## src/rtl/profibus_rx_sampler_if.sv

```systemverilog
// rtl/profibus_rx_sampler_if.sv - byte handoff bus between the PROFIBUS receive sampler and the telegram layer
//
// Signals:
//   rx_data    [7:0]  received byte, meaningful while rx_valid = 1
//   rx_valid          byte available, held until acknowledged
//   rx_ack            consumer acknowledge, one-cycle pulse
//   parity_err        even-parity mismatch for the byte in rx_data
//   frame_err         stop bit sampled as 0 for the byte in rx_data
//   overrun           sticky: a completed byte was dropped
//
// Modports:
//   master  - the sampler (drives the byte and status, takes rx_ack)
//   slave   - the consumer (reads the byte and status, drives rx_ack)

interface profibus_rx_sampler_if;

    logic [7:0] rx_data;
    logic       rx_valid;
    logic       rx_ack;
    logic       parity_err;
    logic       frame_err;
    logic       overrun;

    modport master (
        output rx_data,
        output rx_valid,
        output parity_err,
        output frame_err,
        output overrun,
        input  rx_ack
    );

    modport slave (
        input  rx_data,
        input  rx_valid,
        input  parity_err,
        input  frame_err,
        input  overrun,
        output rx_ack
    );

endinterface

```

## src/rtl/profibus_rx_sampler.sv

```systemverilog
// rtl/profibus_rx_sampler.sv - PROFIBUS character receiver: sync, start-bit hunt, 11-bit UART sampling, byte handoff
//
// Receives one character of start, 8 data bits (LSB first), even parity
// and stop, then presents the byte on a valid/ack handshake.
//
// Parameters:
//   CLK_HZ  system clock frequency in Hz
//   BAUD    line bit rate; CLKS_PER_BIT = CLK_HZ / BAUD, must be >= 4
//
// Ports:
//   clk    input   system clock, rising edge
//   rst    input   synchronous active-high reset
//   rx     input   raw asynchronous receive line, idle high
//   busy   output  bit-timing state machine is not idle
//   rx_if  master  byte handoff bus (rx_data, rx_valid, rx_ack,
//                  parity_err, frame_err, overrun)
//
// Build option:
//   RX_MAJORITY_VOTE_EN  each bit is decided by a 2-of-3 vote over the
//                        synchronized line at center-1, center, center+1;
//                        the decision lands on center+1, so every sample
//                        point moves one cycle later. Without it a single
//                        sample is taken at the center cycle.

module profibus_rx_sampler #(
    parameter int CLK_HZ = 24000000,
    parameter int BAUD   = 19200
) (
    input  logic                        clk,
    input  logic                        rst,
    input  logic                        rx,
    output logic                        busy,
    profibus_rx_sampler_if.master       rx_if
);

    localparam int CLKS_PER_BIT = CLK_HZ / BAUD;
    localparam int CW           = $clog2(CLKS_PER_BIT);
    localparam int HALF_BIT     = CLKS_PER_BIT / 2;

`ifdef RX_MAJORITY_VOTE_EN
    localparam int VOTE_DELAY = 1;
`else
    localparam int VOTE_DELAY = 0;
`endif

    // START counts from 0 on the cycle after the edge, so the start-bit
    // decision falls HALF_BIT + 1 cycles after the edge-detect cycle.
    // HALF_BIT + 1 <= CLKS_PER_BIT - 1 whenever CLKS_PER_BIT >= 4, so the
    // terminal value always fits in the cycle counter.
    localparam logic [CW-1:0] START_LAST = CW'(HALF_BIT + VOTE_DELAY);
    localparam logic [CW-1:0] BIT_LAST   = CW'(CLKS_PER_BIT - 1);

    typedef enum logic [2:0] {
        ST_IDLE   = 3'd0,
        ST_START  = 3'd1,
        ST_DATA   = 3'd2,
        ST_PARITY = 3'd3,
        ST_STOP   = 3'd4
    } state_t;

    // Line synchronizer and edge detector history
    logic          sync1_q, sync1_d;
    logic          sync2_q, sync2_d;
    logic          prev_q,  prev_d;

    // Bit timing
    state_t        state_q, state_d;
    logic [CW-1:0] cnt_q,   cnt_d;
    logic [2:0]    bit_cnt_q, bit_cnt_d;
    logic [7:0]    shreg_q, shreg_d;
    logic          par_q,   par_d;

    // Handoff registers
    logic [7:0]    data_q,  data_d;
    logic          valid_q, valid_d;
    logic          perr_q,  perr_d;
    logic          ferr_q,  ferr_d;
    logic          ovr_q,   ovr_d;

    logic          fall;
    logic          sample_pt;
    logic          sample_bit;

    // prev_q doubles as the one-cycle-old synchronized line for the vote.
    assign fall = prev_q & ~sync2_q;

`ifdef RX_MAJORITY_VOTE_EN
    logic prev2_q, prev2_d;

    // Votes over sync2 at center+1, prev at center, prev2 at center-1.
    assign sample_bit = (sync2_q & prev_q) | (sync2_q & prev2_q) | (prev_q & prev2_q);

    always_comb begin
        prev2_d = prev_q;
    end

    always_ff @(posedge clk) begin
        if (rst) begin
            prev2_q <= 1'b1;
        end else begin
            prev2_q <= prev2_d;
        end
    end
`else
    assign sample_bit = sync2_q;
`endif

    assign sample_pt = (state_q == ST_START) ? (cnt_q == START_LAST)
                                             : (cnt_q == BIT_LAST);

    always_comb begin
        sync1_d   = rx;
        sync2_d   = sync1_q;
        prev_d    = sync2_q;

        state_d   = state_q;
        cnt_d     = cnt_q;
        bit_cnt_d = bit_cnt_q;
        shreg_d   = shreg_q;
        par_d     = par_q;

        data_d    = data_q;
        valid_d   = valid_q;
        perr_d    = perr_q;
        ferr_d    = ferr_q;
        ovr_d     = ovr_q;

        // Consumer acknowledge frees the holding register; a commit in
        // the same cycle below overrides the clear.
        if (rx_if.rx_ack && valid_q) begin
            valid_d = 1'b0;
            ovr_d   = 1'b0;
        end

        // Cycle counter free-runs inside a character and restarts at
        // every sample point so the period is exactly CLKS_PER_BIT.
        if (state_q != ST_IDLE) begin
            cnt_d = sample_pt ? '0 : cnt_q + CW'(1);
        end

        case (state_q)
            ST_IDLE: begin
                cnt_d     = '0;
                bit_cnt_d = '0;
                if (fall) begin
                    state_d = ST_START;
                end
            end

            ST_START: begin
                if (sample_pt) begin
                    // High at mid start bit is a glitch: drop silently.
                    state_d = sample_bit ? ST_IDLE : ST_DATA;
                end
            end

            ST_DATA: begin
                if (sample_pt) begin
                    shreg_d   = {sample_bit, shreg_q[7:1]};
                    bit_cnt_d = bit_cnt_q + 3'd1;
                    if (bit_cnt_q == 3'd7) begin
                        state_d = ST_PARITY;
                    end
                end
            end

            ST_PARITY: begin
                if (sample_pt) begin
                    par_d   = sample_bit;
                    state_d = ST_STOP;
                end
            end

            ST_STOP: begin
                if (sample_pt) begin
                    state_d = ST_IDLE;
                    // Free slot, or the consumer is emptying it this very
                    // cycle: load. Otherwise the new byte is lost.
                    if (!valid_q || rx_if.rx_ack) begin
                        data_d  = shreg_q;
                        perr_d  = ^shreg_q ^ par_q;
                        ferr_d  = ~sample_bit;
                        valid_d = 1'b1;
                    end else begin
                        ovr_d = 1'b1;
                    end
                end
            end

            default: begin
                state_d = ST_IDLE;
            end
        endcase
    end

    always_ff @(posedge clk) begin
        if (rst) begin
            // Line idles high, so the synchronizer resets high to avoid
            // a phantom falling edge when reset releases.
            sync1_q   <= 1'b1;
            sync2_q   <= 1'b1;
            prev_q    <= 1'b1;
            state_q   <= ST_IDLE;
            cnt_q     <= '0;
            bit_cnt_q <= '0;
            shreg_q   <= '0;
            par_q     <= 1'b0;
            data_q    <= '0;
            valid_q   <= 1'b0;
            perr_q    <= 1'b0;
            ferr_q    <= 1'b0;
            ovr_q     <= 1'b0;
        end else begin
            sync1_q   <= sync1_d;
            sync2_q   <= sync2_d;
            prev_q    <= prev_d;
            state_q   <= state_d;
            cnt_q     <= cnt_d;
            bit_cnt_q <= bit_cnt_d;
            shreg_q   <= shreg_d;
            par_q     <= par_d;
            data_q    <= data_d;
            valid_q   <= valid_d;
            perr_q    <= perr_d;
            ferr_q    <= ferr_d;
            ovr_q     <= ovr_d;
        end
    end

    assign busy             = (state_q != ST_IDLE);
    assign rx_if.rx_data    = data_q;
    assign rx_if.rx_valid   = valid_q;
    assign rx_if.parity_err = perr_q;
    assign rx_if.frame_err  = ferr_q;
    assign rx_if.overrun    = ovr_q;

endmodule

```

## src/flat_wrapper.sv

```systemverilog
// flat-port wrapper written by rule: the top's interface ports become plain ports
module profibus_rx_sampler_flat 
#(
    parameter int CLK_HZ = 24000000,
    parameter int BAUD   = 19200
)
  (clk, rst, rx, busy, rx_if_rx_data, rx_if_rx_valid, rx_if_parity_err, rx_if_frame_err, rx_if_overrun, rx_if_rx_ack);
  profibus_rx_sampler_if rx_if_i ();
  input  logic clk;
  input  logic rst;
  input  logic rx;
  output logic busy;
  output wire logic [$bits(rx_if_i.rx_data)-1:0] rx_if_rx_data;
  output wire logic [$bits(rx_if_i.rx_valid)-1:0] rx_if_rx_valid;
  output wire logic [$bits(rx_if_i.parity_err)-1:0] rx_if_parity_err;
  output wire logic [$bits(rx_if_i.frame_err)-1:0] rx_if_frame_err;
  output wire logic [$bits(rx_if_i.overrun)-1:0] rx_if_overrun;
  input wire logic [$bits(rx_if_i.rx_ack)-1:0] rx_if_rx_ack;
  assign rx_if_rx_data = rx_if_i.rx_data;
  assign rx_if_rx_valid = rx_if_i.rx_valid;
  assign rx_if_parity_err = rx_if_i.parity_err;
  assign rx_if_frame_err = rx_if_i.frame_err;
  assign rx_if_overrun = rx_if_i.overrun;
  assign rx_if_i.rx_ack = rx_if_rx_ack;
  profibus_rx_sampler #(.CLK_HZ(CLK_HZ), .BAUD(BAUD)) u_core (.clk(clk), .rst(rst), .rx(rx), .busy(busy), .rx_if(rx_if_i));
endmodule
```

## config.mk

```make
export PLATFORM = ihp-sg13g2
export DESIGN_NAME = profibus_rx_sampler_flat
export DESIGN_NICKNAME = d
export VERILOG_FILES = /design/src/rtl/profibus_rx_sampler_if.sv /design/src/rtl/profibus_rx_sampler.sv /design/src/flat_wrapper.sv
export SDC_FILE = /design/constraint.sdc
export NUM_CORES = 1
export LEC_CHECK = 0
export ABC_AREA = 1
export BUFFER_PORTS_ARGS = -buffer_cell sg13g2_buf_2
export CORE_ASPECT_RATIO = 0.8
export CORE_MARGIN = 25
export CORE_UTILIZATION = 46
export CTS_BUF_LIST = sg13g2_buf_8 sg13g2_buf_16
export DETAILED_ROUTE_END_ITERATION = 8
export PLACE_DENSITY = 0.77
export SYNTH_ARGS = -nofsm -noshare
export SYNTH_HDL_FRONTEND = slang
export SYNTH_SLANG_ARGS = --single-unit
```

## constraint.sdc

```tcl
create_clock -name clk -period 2.05 [get_ports clk]
set_input_delay 0.3075 -clock clk [delete_from_list [all_inputs] [get_ports clk]]
set_output_delay 0.3075 -clock clk [all_outputs]
set_load 0.1 [all_outputs]
```

**After elaboration in Yosys (flattened, before gate mapping)**

Cells that the tools add are included.
W data, S select, Z words.

- Add/subtract/negate cells: 2
- Equal/unequal tests: 13
- Multiplexer cells: 20
- Bitwise logic cells: 3
- Reductions and logical operators: 13

Operators with widths:

| kind | count |
|---|---|
| $mux W3 | 7 |
| $pmux W3 S5 | 1 |
| $ne A2 B1 Y1 const B | 6 |
| $add A11 B1 Y11 const B | 1 |
| $eq A11 B10 Y1 const B | 1 |
| $eq A11 B11 Y1 const B | 1 |
| $mux W11 | 1 |
| $mux W1 | 9 |
| $reduce_xor A8 Y1 | 1 |
| $eq A3 B2 Y1 const B | 2 |
| $eq A3 B3 Y1 const B | 2 |
| $pmux W3 S2 | 1 |
| $reduce_and A2 Y1 | 3 |
| $reduce_and A6 Y1 | 1 |
| $add A3 B1 Y3 const B | 1 |
| $eq A3 B1 Y1 const B | 1 |
| $logic_not A3 Y1 | 1 |
| $reduce_and A3 Y1 | 1 |
| $reduce_bool A3 Y1 | 1 |
| $mux W2 | 1 |
| $reduce_bool A2 Y1 | 1 |
| $reduce_or A2 Y1 | 1 |
| $and A1 B1 Y1 | 1 |
| $logic_and A1 B1 Y1 | 1 |
| other kinds (4) | 4 |

- Bits in registers: 41
- Bits of input ports: 4
- Logic and storage cells: 64

**Logic depth before layout (Yosys ltp)**

Gate-level depths: netlist (run 1).

- Depth after elaboration: 5
- Gate-level depth with buffers: 13
- Mapped depth without buffers: 11

**Least setup slack after synthesis (run 1)**

No wires, ideal clock.

- Kind: register -> register
- From: reg u_core.state_q[2]
- To: reg u_core.state_q[2]
- Library setup time: 119 ps
- Arrival time: 1094 ps
- Slack: 838 ps
- Stages on the path, launching flop included: 9
- Path buffers: 0
- Period minus slack after synthesis: 1212 ps
- Cell sequence: dfrbpq_1 nor2_1 nand2_2 a21oi_1 nor2b_1 nand2_1 inv_1 nor2_1 nor2_1

- Word-level cells in the longest chain between the ends: 4
- Elaborated cells between the ends (all ways): 14
- Those cells by class: 10 x eq/ne; 2 x mux; 2 x reduce/logical

Ends and longest elaborated chain:

| what | RTL line | source |
|---|---|---|
| start: declaration | profibus_rx_sampler.sv:67 | `state_t state_q, state_d;` |
| start signal: assignment | profibus_rx_sampler.sv:217 | `state_q <= state_d;` |
| $eq A3 B1 Y1 | profibus_rx_sampler.sv:108, profibus_rx_sampler.sv:141 |  |
| $mux W1 | profibus_rx_sampler.sv:108 | `assign sample_pt = (state_q == ST_START) ? (cnt_q == START_LAST)` |
| $ne A2 B1 Y1 (no line) | -- |  |
| $reduce_and A6 Y1 (no line) | -- |  |

Parallel ways exist; a longest one is shown, timed or not.
A chain may end at the register's enable or synchronous reset.

**Worst setup path after layout (run 1)**

- From: reg u_core.state_q[1]
- To: reg u_core.perr_q, in the netlist u_core.rx_if.parity_err

- Word-level cells in the longest chain between the ends: 3
- Elaborated cells between the ends (all ways): 4
- Those cells by class: 2 x eq/ne; 1 x mux; 1 x reduce/logical

Ends and longest elaborated chain:

| what | RTL line | source |
|---|---|---|
| $eq A3 B1 Y1 | profibus_rx_sampler.sv:108 |  |
| $mux W1 | profibus_rx_sampler.sv:108 |  |
| $reduce_and A3 Y1 (no line) * | -- |  |
| end signal: assignment | profibus_rx_sampler.sv:224 | `perr_q <= perr_d;` |
| end: declaration | profibus_rx_sampler.sv:76 | `logic perr_q, perr_d;` |

Mark *: on every way between the ends. The rest lies on a longest branch, timed or not.

==> results of run 1 <==
-- power groups by stage --
stage	registers (mW)	clock network [mW]	logic [mW]
after floorplan	1.17	0	0.272
after global placement	1.17	0	0.340
after detailed placement	1.18	0	0.343
after CTS	1.17	0.562	0.345
after global routing	1.17	0.591	0.390
final	1.17	0.545	0.344
-- cells in the mapped netlist --
library cell,n,area [µm²]
buf_4,2,29.0
nor2b_1,5,45.4
buf_8,1,23.6
nand2_1,35,254
nand4_1,2,21.8
a21oi_1,14,127
buf_1,2,14.5
nand2b_2,1,14.5
nor3_1,17,154
nand2_2,4,43.5
nor3_2,4,65.3
nand3b_1,1,12.7
nor2_1,51,370
xor2_1,3,43.5
nand3_1,9,81.6
dfrbpq_1,41,2010
inv_2,4,29.0
nand2b_1,13,118
o21ai_1,4,36.3
nor2b_2,1,12.7
and2_1,2,18.1
a221oi_1,1,14.5
inv_1,19,103
xnor2_1,7,102
tiehi,1,7.26
-- logic make-up after synthesis --
family | Yosys count | share of synthesized area [%]
AO/OA/AOI/OAI | 19 | 4.74
XOR/XNOR | 10 | 3.87
buffers and inverters | 28 | 5.32
flip-flops | 41 | 53.6
other | 1 | 0.194
AND/OR/NAND/NOR | 145 | 32.3
-- routing by layer --
layer,GRT usage [%],up-vias,share of wire [%]
Metal5,0,-,0
Metal4,0,0,0.95
Metal3,7.32,10,48
Metal2,9.54,720,51
Metal1,-,910,-
-- critical path, delay by kind of cell, from the launching register on --
family,cells,cell delay (ns)
flip-flops,1,0.25
buffers and inverters,2,0.29
AND/OR/NAND/NOR,9,0.77
-- flip-flops by register name, indices dropped and copies added (netlist names), 3 cells and up --
signal                cells
u_core.state_q            3
u_core.bit_cnt_q          3
u_core.rx_if.rx_data      8
u_core.cnt_q             11
u_core.shreg_q            8
-- worst paths after layout --
kind                           from                 endpoint  slack, ns  depth (start not counted)
hold reg to reg      u_core.sync1_q            u_core.prev_d       0.27                          1
hold / removal       u_core.sync1_q            u_core.prev_d       0.27                          1
setup reg to reg  u_core.state_q[1]  u_core.rx_if.parity_err       0.62                         11
setup / recovery  u_core.state_q[1]  u_core.rx_if.parity_err       0.62                         11
-- area by class of cell --
class	count	share of cell area [%]
inverters	23	3.00
clock buffers	9	4.81
clock inverters	7	0.863
flip-flops and latches	41	45.5
tie cells	41	6.74
multi-input cells	174	34.8
repair buffers	22	4.28
-- metrics by stage --
| stage | instances | cell area, µm² | hold WS [ns] |
|---|---|---|---|
| 6_report | 317 | 4410 | 0.270 |
| 2_1_floorplan | 284 | 4040 | 0.253 |
| 3_3_place_gp | 301 | 4160 | 0.254 |
| 5_1_grt | 317 | 4410 | 0.285 |
| 3_5_place_dp | 301 | 4160 | 0.267 |
| 4_1_cts | 317 | 4410 | 0.276 |
-- placed cells by master (no fill, tap or decap), types with 3 or more instances in the layout --
| cell | n |
|---|---|
| nor2b_1 | 5 |
| dfrbpq_1 | 41 |
| a21oi_1 | 14 |
| buf_8 | 9 |
| buf_1 | 6 |
| nand3_1 | 9 |
| nand2b_1 | 13 |
| xnor2_1 | 7 |
| inv_2 | 4 |
| inv_1 | 26 |
| buf_2 | 16 |
| o21ai_1 | 4 |
| nor3_2 | 4 |
| nand2_2 | 4 |
| xor2_1 | 3 |
| nor3_1 | 17 |
| nand2_1 | 35 |
| nor2_1 | 51 |
| tiehi | 41 |
==> flow_summary_export.csv, run 1 <==
group,metric,value,unit
power_and_ir_drop,ir_drop,0.00376,V
cells_and_area,nets,316,
global_route,antenna_found_initial,0,
clock_network,clkLatencyLatePin,0.17,ns
power_and_ir_drop,sw_frac_of_total,24.2,%
route,wirelength,5710,µm
worst_setup_path,cp-end-kind,"flip-flop",
route,vias,1640,
outcome,status,"finished, final reports clean",
worst_setup_path,path_max_fanout,7,
run,drv_cap,0,
worst_setup_path,startpoint_type,"flip-flop",
timing,worst_slew_pin_slew,0.242,ns
timing,slew_headroom,90.3,%
cells_and_area,diodes,0,
worst_setup_path,cp_slowest_stage_delay,0.25,ns
cells_and_area,nFillCells,431,
route,drc,0,
power_and_ir_drop,seqPwrFrac,56.8,%
place,io_buffers,16,
cells_and_area,fin_util,58.2,%
floorplan,start_util,49.4,%
worst_setup_path,worstSetupPathType,"flip-flop to flip-flop",
route,drt-vias-per-instance,5.17,
floorplan,fp.dieW,151,µm
timing,clock_skew,0.00231,ns
floorplan,rows,20,
synthesis,yosys_warnings,1,
synthesis,syn_inst,244,
place,place_congestion,0.471,
place,dpl.hpwl,4400,µm
floorplan,coreArea,0.00758,mm²
global_route,grt_pass1_wl,9390,µm
global_route,grt_pass1_vias,1661,
route,metal2_length,2910,µm
clock_network,cts_tree,"done",
floorplan,die_y,131,µm
worst_setup_path,required,2.10,ns
timing,rsz0062_at_grt,"no",
clock_network,htree_num_levels,3,
floorplan,taps,0,
worst_setup_path,cp_slowest_cell,"dfrbpq_1",
route,wl_per_cell,18.0,µm
timing,final.min_clock_period,1.43,ns
floorplan,dieArea,0.0197,mm²
timing,worst_slack,0.623,ns
synthesis,synth_area,0.00375,mm²
power_and_ir_drop,p_int,1.56,mW
power_and_ir_drop,clockPowerShare,26.5,%
power_and_ir_drop,power_leakage,215,nW
timing,drv_fanout,0,
clock_network,holdBufCountCts,0,
timing,hold_viol,0,
cells_and_area,drive_gt1_share,12.3,%
power_and_ir_drop,combPwrFrac,16.7,%
timing,setup_viol,0,
worst_setup_path,crit_path_frequent_cell,"nand2_1",
cells_and_area,multi_input_area,0.00153,mm²
power_and_ir_drop,p_per_area,466,mW/mm²
place,pre_cts_slack,0.633,ns
synthesis,ys_seq_area_share,53.6,%
cells_and_area,regArea,0.00201,mm²
synthesis,syn_avg_cell_area,15.4,µm²
timing,fmax,701,MHz
power_and_ir_drop,total_power,2.06,mW
timing,tns,0,ns
route,wl_metal3,2750,µm
clock_network,cts_sinks,41,
clock_network,root_buffer,"buf_8",
global_route,track_usage,4.17,%
clock_network,numCtsBuffers,9,
route,firstDrtPassIters,4,
clock_network,postCtsSetupRepairBufs,0,
floorplan,io_pins,17,
cells_and_area,area_growth,17.7,%
route,drtAntennaViolNets,0,
global_route,overflow,0,
worst_setup_path,path_cells,"inv_1 -> nand3b_1 -> nand2_1 -> nand2_1 -> nand2_2 -> nor2b_2 -> nand3_1 -> buf_1 -> nand2b_1 -> nand2_1 -> nor2_1",
synthesis,synth_cell_types,25,
clock_network,clkTransAtPathRegs,0.03,ns
worst_hold_path,hp-class,"flip-flop to flip-flop",
power_and_ir_drop,power_switching,0.497,mW
route,route.metal4.wl,54,µm
timing,post-route-period-util,69.6,%
route,drt_iter0_markers,94,
clock_network,post_cts_resize_count,0,
timing,report.final.slew_viol_count,0,
global_route,grt_max_degree,9,
synthesis,ys_ff_latch,41,
clock_network,cts_buffer_depth,2,
worst_setup_path,crit_arrival,1.48,ns
Power figures use the tool's default switching activity.
==> inputs of run 2 (changes only) <==
--- a/config.mk
+++ b/config.mk
@@ -5,14 +5,14 @@
 export SDC_FILE = /design/constraint.sdc
 export NUM_CORES = 1
 export LEC_CHECK = 0
-export ABC_AREA = 1
+export ABC_AREA = 0
 export BUFFER_PORTS_ARGS = -buffer_cell sg13g2_buf_2
 export CORE_ASPECT_RATIO = 0.8
 export CORE_MARGIN = 25
 export CORE_UTILIZATION = 46
 export CTS_BUF_LIST = sg13g2_buf_8 sg13g2_buf_16
 export DETAILED_ROUTE_END_ITERATION = 8
-export PLACE_DENSITY = 0.77
+export PLACE_DENSITY = 0.79
 export SYNTH_ARGS = -nofsm -noshare
 export SYNTH_HDL_FRONTEND = slang
 export SYNTH_SLANG_ARGS = --single-unit
==> constraint.sdc (replaced) <==
create_clock -name clk -period 1.15 [get_ports clk]
set_input_delay 0.1725 -clock clk [delete_from_list [all_inputs] [get_ports clk]]
set_output_delay 0.1725 -clock clk [all_outputs]
set_load 0.1 [all_outputs]
==> run 2 against run 1 <==
Compared with the run above:
- the run now ends with negative setup slack unresolved
- routed wire length increased by 16%
- worst hold slack got worse by 0.11 ns
- clock skew increased by 0.00086 ns
- first-iteration DRC count increased by 20%
- largest power group unchanged
- maximum frequency increased by 15%
- synthesized area decreased by 0.97%
- critical path type unchanged
- synthesized cell count decreased by 17%
- register-to-register slack got worse by 0.71 ns
- sequential power increased by 65%
- final cell count increased by 5.0%
==> flow_summary_export.csv, run 2 <==
group,metric,value,unit
worst_setup_path,ff2ff_setup_slack,-0.09,ns
route,metal2_length,3510,µm
worst_hold_path,holdPathEnd,"u_core.rx_if.overrun",
cells_and_area,area_growth,35.4,%
synthesis,synth_area,0.00371,mm²
clock_network,numCtsBuffers,9,
cells_and_area,multi_input_area,0.00169,mm²
power_and_ir_drop,ir_drop,0.00457,V
timing,rsz0062_at_grt,"yes",
cells_and_area,final_common_cell,"buf_1",
global_route,overflow,0,
timing,clock_skew,0.00317,ns
place,io_buffers,16,
cells_and_area,regArea,0.00203,mm²
route,wl_per_cell,19.9,µm
timing,worst_slack,-0.0886,ns
synthesis,yosysMostFrequentCell,"dfrbpq_1",
power_and_ir_drop,power_switching,0.451,mW
clock_network,root_buffer,"buf_8",
worst_setup_path,startpoint_type,"flip-flop",
worst_setup_path,required,1.20,ns
timing,post-route-period-util,108,%
global_route,grt_max_degree,9,
global_route,grt_pass1_wl,10500,µm
synthesis,yosys_warnings,1,
worst_setup_path,r2r_cells,8,
clock_network,cts_tree,"done",
synthesis,synthTopCellsByCount,"dfrbpq_1, nor2b_1, mux2_1",
power_and_ir_drop,p_int,2.55,mW
synthesis,synth_area_leaders,"dfrbpq_1, mux2_1, xnor2_1",
global_route,antenna_found_initial,0,
route,wl_metal3,2860,µm
timing,slew_headroom,91.3,%
worst_hold_path,hold_depth,2,
place,pre_cts_slack,-0.104,ns
worst_setup_path,crit_arrival,1.29,ns
cells_and_area,nFillCells,353,
cells_and_area,drive_gt1_share,23.7,%
floorplan,io_pins,17,
floorplan,dieArea,0.0196,mm²
synthesis,ys_seq_area_share,54.1,%
floorplan,rows,20,
cells_and_area,fin_util,66.6,%
cells_and_area,top_register,"u_core.cnt_q",
timing,hold_viol,0,
route,vias,1692,
clock_network,cts_sinks,41,
place,placed_cells,299,
route,drt-vias-per-instance,5.08,
worst_setup_path,cp-end-kind,"flip-flop",
clock_network,clkLatencyLatePin,0.18,ns
synthesis,syn_inst,203,
timing,fmax,807,MHz
cells_and_area,diodes,0,
outcome,failed_checks,"negative setup slack",
place,dpl.hpwl,4590,µm
timing,worst_slew_pin_slew,0.219,ns
clock_network,clkTransAtPathRegs,0.03,ns
global_route,track_usage,4.79,%
worst_setup_path,worstReg2RegStart,"u_core.cnt_q[7]",
timing,drv_fanout,0,
power_and_ir_drop,p_per_area,597,mW/mm²
power_and_ir_drop,total_power,3.00,mW
worst_setup_path,r2r_end,"u_core.shreg_q[7]",
timing,setup_viol,30,
route,drt_iter0_markers,113,
route,firstDrtPassIters,4,
route,wirelength,6630,µm
worst_hold_path,hp-class,"input port to flip-flop",
synthesis,synth_flop_cell,"dfrbpq_1",
timing,report.final.slew_viol_count,0,
route,drc,0,
run,drv_cap,0,
synthesis,synth_top_area_cell,"dfrbpq_1",
synthesis,syn_avg_cell_area,18.3,µm²
power_and_ir_drop,clockPowerShare,32.8,%
cells_and_area,mostFrequentLayoutCells,"buf_1, tiehi, dfrbpq_1",
floorplan,die_y,130,µm
cells_and_area,largest_reg_flops,11,
global_route,grt_pass1_vias,1767,
timing,final.min_clock_period,1.24,ns
power_and_ir_drop,sw_frac_of_total,15.0,%
power_and_ir_drop,combPwrFrac,2.8,%
power_and_ir_drop,seqPwrFrac,64.3,%
route,drtAntennaViolNets,0,
clock_network,cts_buffer_depth,2,
synthesis,synth_top_cell_area_share,54.1,%
cells_and_area,nets,332,
clock_network,htree_num_levels,3,
floorplan,start_util,49.2,%
synthesis,synth_cell_types,28,
synthesis,ys_ff_latch,41,
place,place_congestion,0.475,
worst_hold_path,hold_start,"rx_if_rx_ack",
cells_and_area,instances_no_fill,333,
outcome,status,"finished with violations",
power_and_ir_drop,power_leakage,190,nW
floorplan,taps,0,
worst_setup_path,worstSetupPathType,"flip-flop to flip-flop",
floorplan,coreArea,0.00755,mm²
worst_setup_path,path_max_fanout,8,
route,route.metal4.wl,229,µm
floorplan,fp.dieW,150,µm
run 2: cell count changes after synthesis, sizes merged, moves of 2 or more:
cell | before | now
nor2b | 6 | 20
nand4 | 2 | 6
nand2b | 14 | 7
or2 | 0 | 10
a21oi | 14 | 11
mux2 | 0 | 19
xnor2 | 7 | 14
nor4 | 0 | 5
buf | 5 | 7
inv | 23 | 8
nor3 | 21 | 3
nor2 | 51 | 17
nand2 | 39 | 13
run 2: through the flow:
stage,hold slack (ns),TNS (ns),cell area (µm²)
finish,0.159,-1.45,5030
global route,0.146,-4.23,5030
CTS,0.151,-0.759,4910
detailed placement,0.279,-1.62,4470
global placement,0.272,-0.664,4470
floorplan,0.260,-0.107,4040
run 2: power by group through the flow:
stage | logic [mW] | clock network, mW | registers [mW]
after global placement | 0.0701 | 0 | 1.95
final | 0.0844 | 0.986 | 1.93
after global routing | 0.0945 | 1.06 | 1.93
after CTS | 0.0741 | 0.998 | 1.93
after floorplan | 0.0487 | 0 | 1.95
after detailed placement | 0.0712 | 0 | 1.95
run 2: how the worst max path moves through the flow:
stage,startpoint,to,slack [ns]
6_report,u_core.cnt_q[7],u_core.shreg_q[7],-0.09
3_3_place_gp,u_core.cnt_q[4],u_core.state_q[1],-0.08
3_5_place_dp,u_core.cnt_q[7],u_core.state_q[1],-0.10
4_1_cts,u_core.state_q[0],u_core.shreg_q[7],-0.06
2_1_floorplan,u_core.cnt_q[1],u_core.shreg_q[2],-0.02
5_1_grt,u_core.cnt_q[6],u_core.rx_if.rx_data[0],-0.19
run 2: critical path, stage by stage (launching register included):
cell and delay (ns):
dfrbpq_2 0.19, buf_4 0.08, nor4_2 0.11, mux2_1 0.15, buf_2 0.09, nand3_1 0.13, buf_8 0.13, mux2_1 0.13
nor2b_2 0.10
run 2: area by class of cell:
| type | count | area share, % |
|---|---|---|
| Clock inverter | 7 | 0.758 |
| Tie cell | 41 | 5.92 |
| Clock buffer | 9 | 4.22 |
| Sequential cell | 41 | 40.3 |
| Inverter | 8 | 1.01 |
| Multi-Input combinational cell | 146 | 33.7 |
| Timing Repair Buffer | 81 | 14.1 |
run 2: what timing repair did:
action | CTS | global route
pin swaps | 6 | 18
endpoints found under the setup margin | 31 | 35
gates resized for setup | 14 | 29
setup buffers | 15 | 10
hold buffers | 0 | 0
cloned | 0 | 0
run 2: kinds of logic (layout without fill, tap and decap cells):
| group | count (synthesis) | in the layout | synth area share (%) |
|---|---|---|---|
| AOI/OAI and AO/OA | 16 | 16 | 4.15 |
| DFF | 41 | 41 | 54.1 |
| and+or+nand+nor | 93 | 93 | 22.4 |
| buffers and inverters | 15 | 105 | 2.88 |
| other | 1 | 41 | 0.195 |
| muxes | 19 | 19 | 9.28 |
| xor gates and xnor gates | 18 | 18 | 7.03 |
run 2: routing by layer:
layer | GRT usage (%) | vias up | part of all wire (%)
Metal1 | - | 928 | -
Metal2 | 11.8 | 728 | 53
Metal3 | 7.62 | 34 | 43
Metal4 | 0.204 | 2 | 3.5
Metal5 | 0 | - | 0.38
==> inputs of run 3 (changes only) <==
--- a/config.mk
+++ b/config.mk
@@ -9,10 +9,11 @@
 export BUFFER_PORTS_ARGS = -buffer_cell sg13g2_buf_2
 export CORE_ASPECT_RATIO = 0.8
 export CORE_MARGIN = 25
-export CORE_UTILIZATION = 46
+export CORE_UTILIZATION = 53
 export CTS_BUF_LIST = sg13g2_buf_8 sg13g2_buf_16
 export DETAILED_ROUTE_END_ITERATION = 8
-export PLACE_DENSITY = 0.79
+export PLACE_DENSITY = 0.88
+export SETUP_SLACK_MARGIN = 0.4
 export SYNTH_ARGS = -nofsm -noshare
 export SYNTH_HDL_FRONTEND = slang
 export SYNTH_SLANG_ARGS = --single-unit
==> run 3 against run 2 <==
Compared with the run above:
- the run still ends with negative setup slack unresolved
- register-to-register slack worse by 0.14 ns
- sequential power about the same
- largest cell class unchanged
- count of clock-buffer cells in the layout did not move
- clock power is 0.4% higher
- non-clock buffer count fell by 7
- critical path depth is 1 lower
- sequential cell count stayed put
- clock skew is 0.0018 ns higher
- routed wire length rose by 20%
==> flow_summary_export.csv, run 3 (synthesis results as in run 2) <==
group,metric,value,unit
power_and_ir_drop,power_switching,0.462,mW
global_route,antenna_found_initial,0,
clock_network,cts_tree,"done",
route,drt-vias-per-instance,5.74,
cells_and_area,final_common_cell,"tiehi",
cells_and_area,nets,325,
power_and_ir_drop,sw_frac_of_total,15.3,%
timing,worst_slew_pin_slew,0.246,ns
worst_setup_path,critical-path-top-delay-family,"simple AND/OR/NAND/NOR gates",
global_route,grtUsagemetal2,15.8,%
floorplan,taps,0,
power_and_ir_drop,combPwrFrac,3.1,%
worst_setup_path,ff2ff_setup_slack,-0.23,ns
place,io_buffers,16,
global_route,grt_max_degree,9,
power_and_ir_drop,seqPwrFrac,64.1,%
clock_network,clkTransAtPathRegs,0.03,ns
route,firstDrtPassIters,4,
worst_setup_path,cp_slowest_stage_delay,0.23,ns
timing,slew_headroom,90.2,%
clock_network,numCtsBuffers,9,
clock_network,cts_buffer_depth,2,
worst_hold_path,hold_depth,2,
global_route,grt_pass1_vias,1745,
timing,fmax,723,MHz
worst_setup_path,startpoint_type,"flip-flop",
worst_setup_path,crit_arrival,1.43,ns
cells_and_area,top_register,"u_core.cnt_q",
route,wirelength,7920,µm
route,vias,1870,
timing,tns,-4.98,ns
clock_network,root_buffer,"buf_8",
cells_and_area,fin_util,77.8,%
power_and_ir_drop,p_per_area,580,mW/mm²
global_route,track_usage,5.74,%
worst_setup_path,path_max_fanout,7,
outcome,status,"finished with violations",
floorplan,rows,19,
route,drc,0,
worst_setup_path,cp-end-kind,"flip-flop",
floorplan,die_y,125,µm
cells_and_area,diodes,0,
floorplan,start_util,55.5,%
clock_network,htree_num_levels,3,
cells_and_area,nFillCells,256,
timing,worst_slack,-0.233,ns
floorplan,io_pins,17,
global_route,grt_use_metal4,0.127,%
worst_setup_path,cp_slowest_cell,"nand4_1",
cells_and_area,regArea,0.00203,mm²
cells_and_area,largest_reg_flops,11,
cells_and_area,drive_gt1_share,29.1,%
cells_and_area,area_growth,40.1,%
worst_setup_path,worstSetupPathType,"flip-flop to flip-flop",
timing,setup_viol,34,
route,drt_iter0_markers,127,
power_and_ir_drop,p_int,2.55,mW
timing,hold_viol,0,
worst_setup_path,crit_path_frequent_cell,"nor2b_2",
route,wl_per_cell,24.3,µm
cells_and_area,multi_input_area,0.00175,mm²
clock_network,clkLatencyLatePin,0.17,ns
worst_hold_path,hold_start,"rx",
worst_hold_path,holdPathEnd,"u_core.sync1_q",
power_and_ir_drop,clockPowerShare,32.8,%
timing,drv_fanout,0,
power_and_ir_drop,power_leakage,136,nW
global_route,overflow,0,
run,drv_cap,0,
timing,post-route-period-util,120,%
floorplan,coreArea,0.00669,mm²
floorplan,fp.dieW,144,µm
global_route,grt_pass1_wl,11400,µm
worst_setup_path,required,1.19,ns
global_route,grt.metal3_usage,7.86,%
place,pre_cts_slack,-0.159,ns
outcome,failed_checks,"negative setup slack",
worst_setup_path,worstReg2RegStart,"u_core.state_q[0]",
floorplan,dieArea,0.0179,mm²
timing,final.min_clock_period,1.38,ns
cells_and_area,mostFrequentLayoutCells,"tiehi, buf_1, dfrbpq_1",
power_and_ir_drop,total_power,3.02,mW
timing,report.final.slew_viol_count,0,
clock_network,cts_sinks,41,
global_route,busiest_layer,"Metal2",
timing,clock_skew,0.00498,ns
route,drtAntennaViolNets,0,
worst_setup_path,path_cells,"nor2b_2 -> nand2b_1 -> mux2_2 -> nand4_1 -> buf_4 -> mux2_1 -> nor2b_2",
worst_hold_path,hp-class,"input port to flip-flop",
timing,rsz0062_at_grt,"yes",
worst_setup_path,r2r_end,"u_core.rx_if.rx_data[1]",
worst_setup_path,cp_num_buf_inv,1,
place,place_congestion,0.462,
place,dpl.hpwl,4850,µm
worst_setup_path,r2r_cells,7,
power_and_ir_drop,ir_drop,0.00540,V
-- run 3: through the flow --
stage | cell area (µm²) | cells | hold WS [ns]
after floorplan | 4040 | 243 | 0.260
after global placement | 4390 | 289 | 0.269
after detailed placement | 4390 | 289 | 0.276
after CTS | 5000 | 320 | 0.158
after global routing | 5200 | 326 | 0.160
final | 5200 | 326 | 0.168
-- run 3: cell type report --
class	count	area share (%)
tie	41	5.72
multi-input combinational	146	33.6
sequential	41	39.0
timing repair buffer	74	15.8
clock inverter	7	0.732
clock buffer	9	4.08
inverter	8	1.01
-- run 3: worst max-delay path by stage --
stage,end,start,cells past startpoint
2_1_floorplan,u_core.shreg_q[2],u_core.cnt_q[1],6
3_3_place_gp,u_core.bit_cnt_q[1],u_core.cnt_q[1],7
3_5_place_dp,u_core.rx_if.rx_data[1],u_core.cnt_q[4],7
4_1_cts,u_core.shreg_q[0],u_core.cnt_q[3],7
5_1_grt,u_core.rx_if.rx_data[1],u_core.state_q[0],7
6_report,u_core.rx_if.rx_data[1],u_core.state_q[0],7
-- run 3: what timing repair did --
| item | 4_1_cts | 5_1_grt |
|---|---|---|
| setup buffers | 15 | 6 |
| endpoints found under the setup margin | 51 | 41 |
| hold buffers | 0 | 0 |
| pin swaps | 19 | 12 |
| resized for setup | 50 | 29 |
-- run 3: per-layer routing --
layer / share of wire, % / vias to the layer above / wire length, µm
Metal5: 0 / - / 0
Metal4: 6.9 / 0 / 547
Metal3: 38 / 95 / 3040
Metal2: 55 / 860 / 4340
Metal1: - / 915 / -
-- run 3: power by group through the flow --
stage / Sequential, mW / Clock (mW) / Combinational [mW]
2_1_floorplan: 1.95 / 0 / 0.0493
3_3_place_gp: 1.95 / 0 / 0.0657
3_5_place_dp: 1.95 / 0 / 0.0668
4_1_cts: 1.93 / 0.994 / 0.0799
5_1_grt: 1.93 / 1.06 / 0.101
6_report: 1.93 / 0.990 / 0.0921
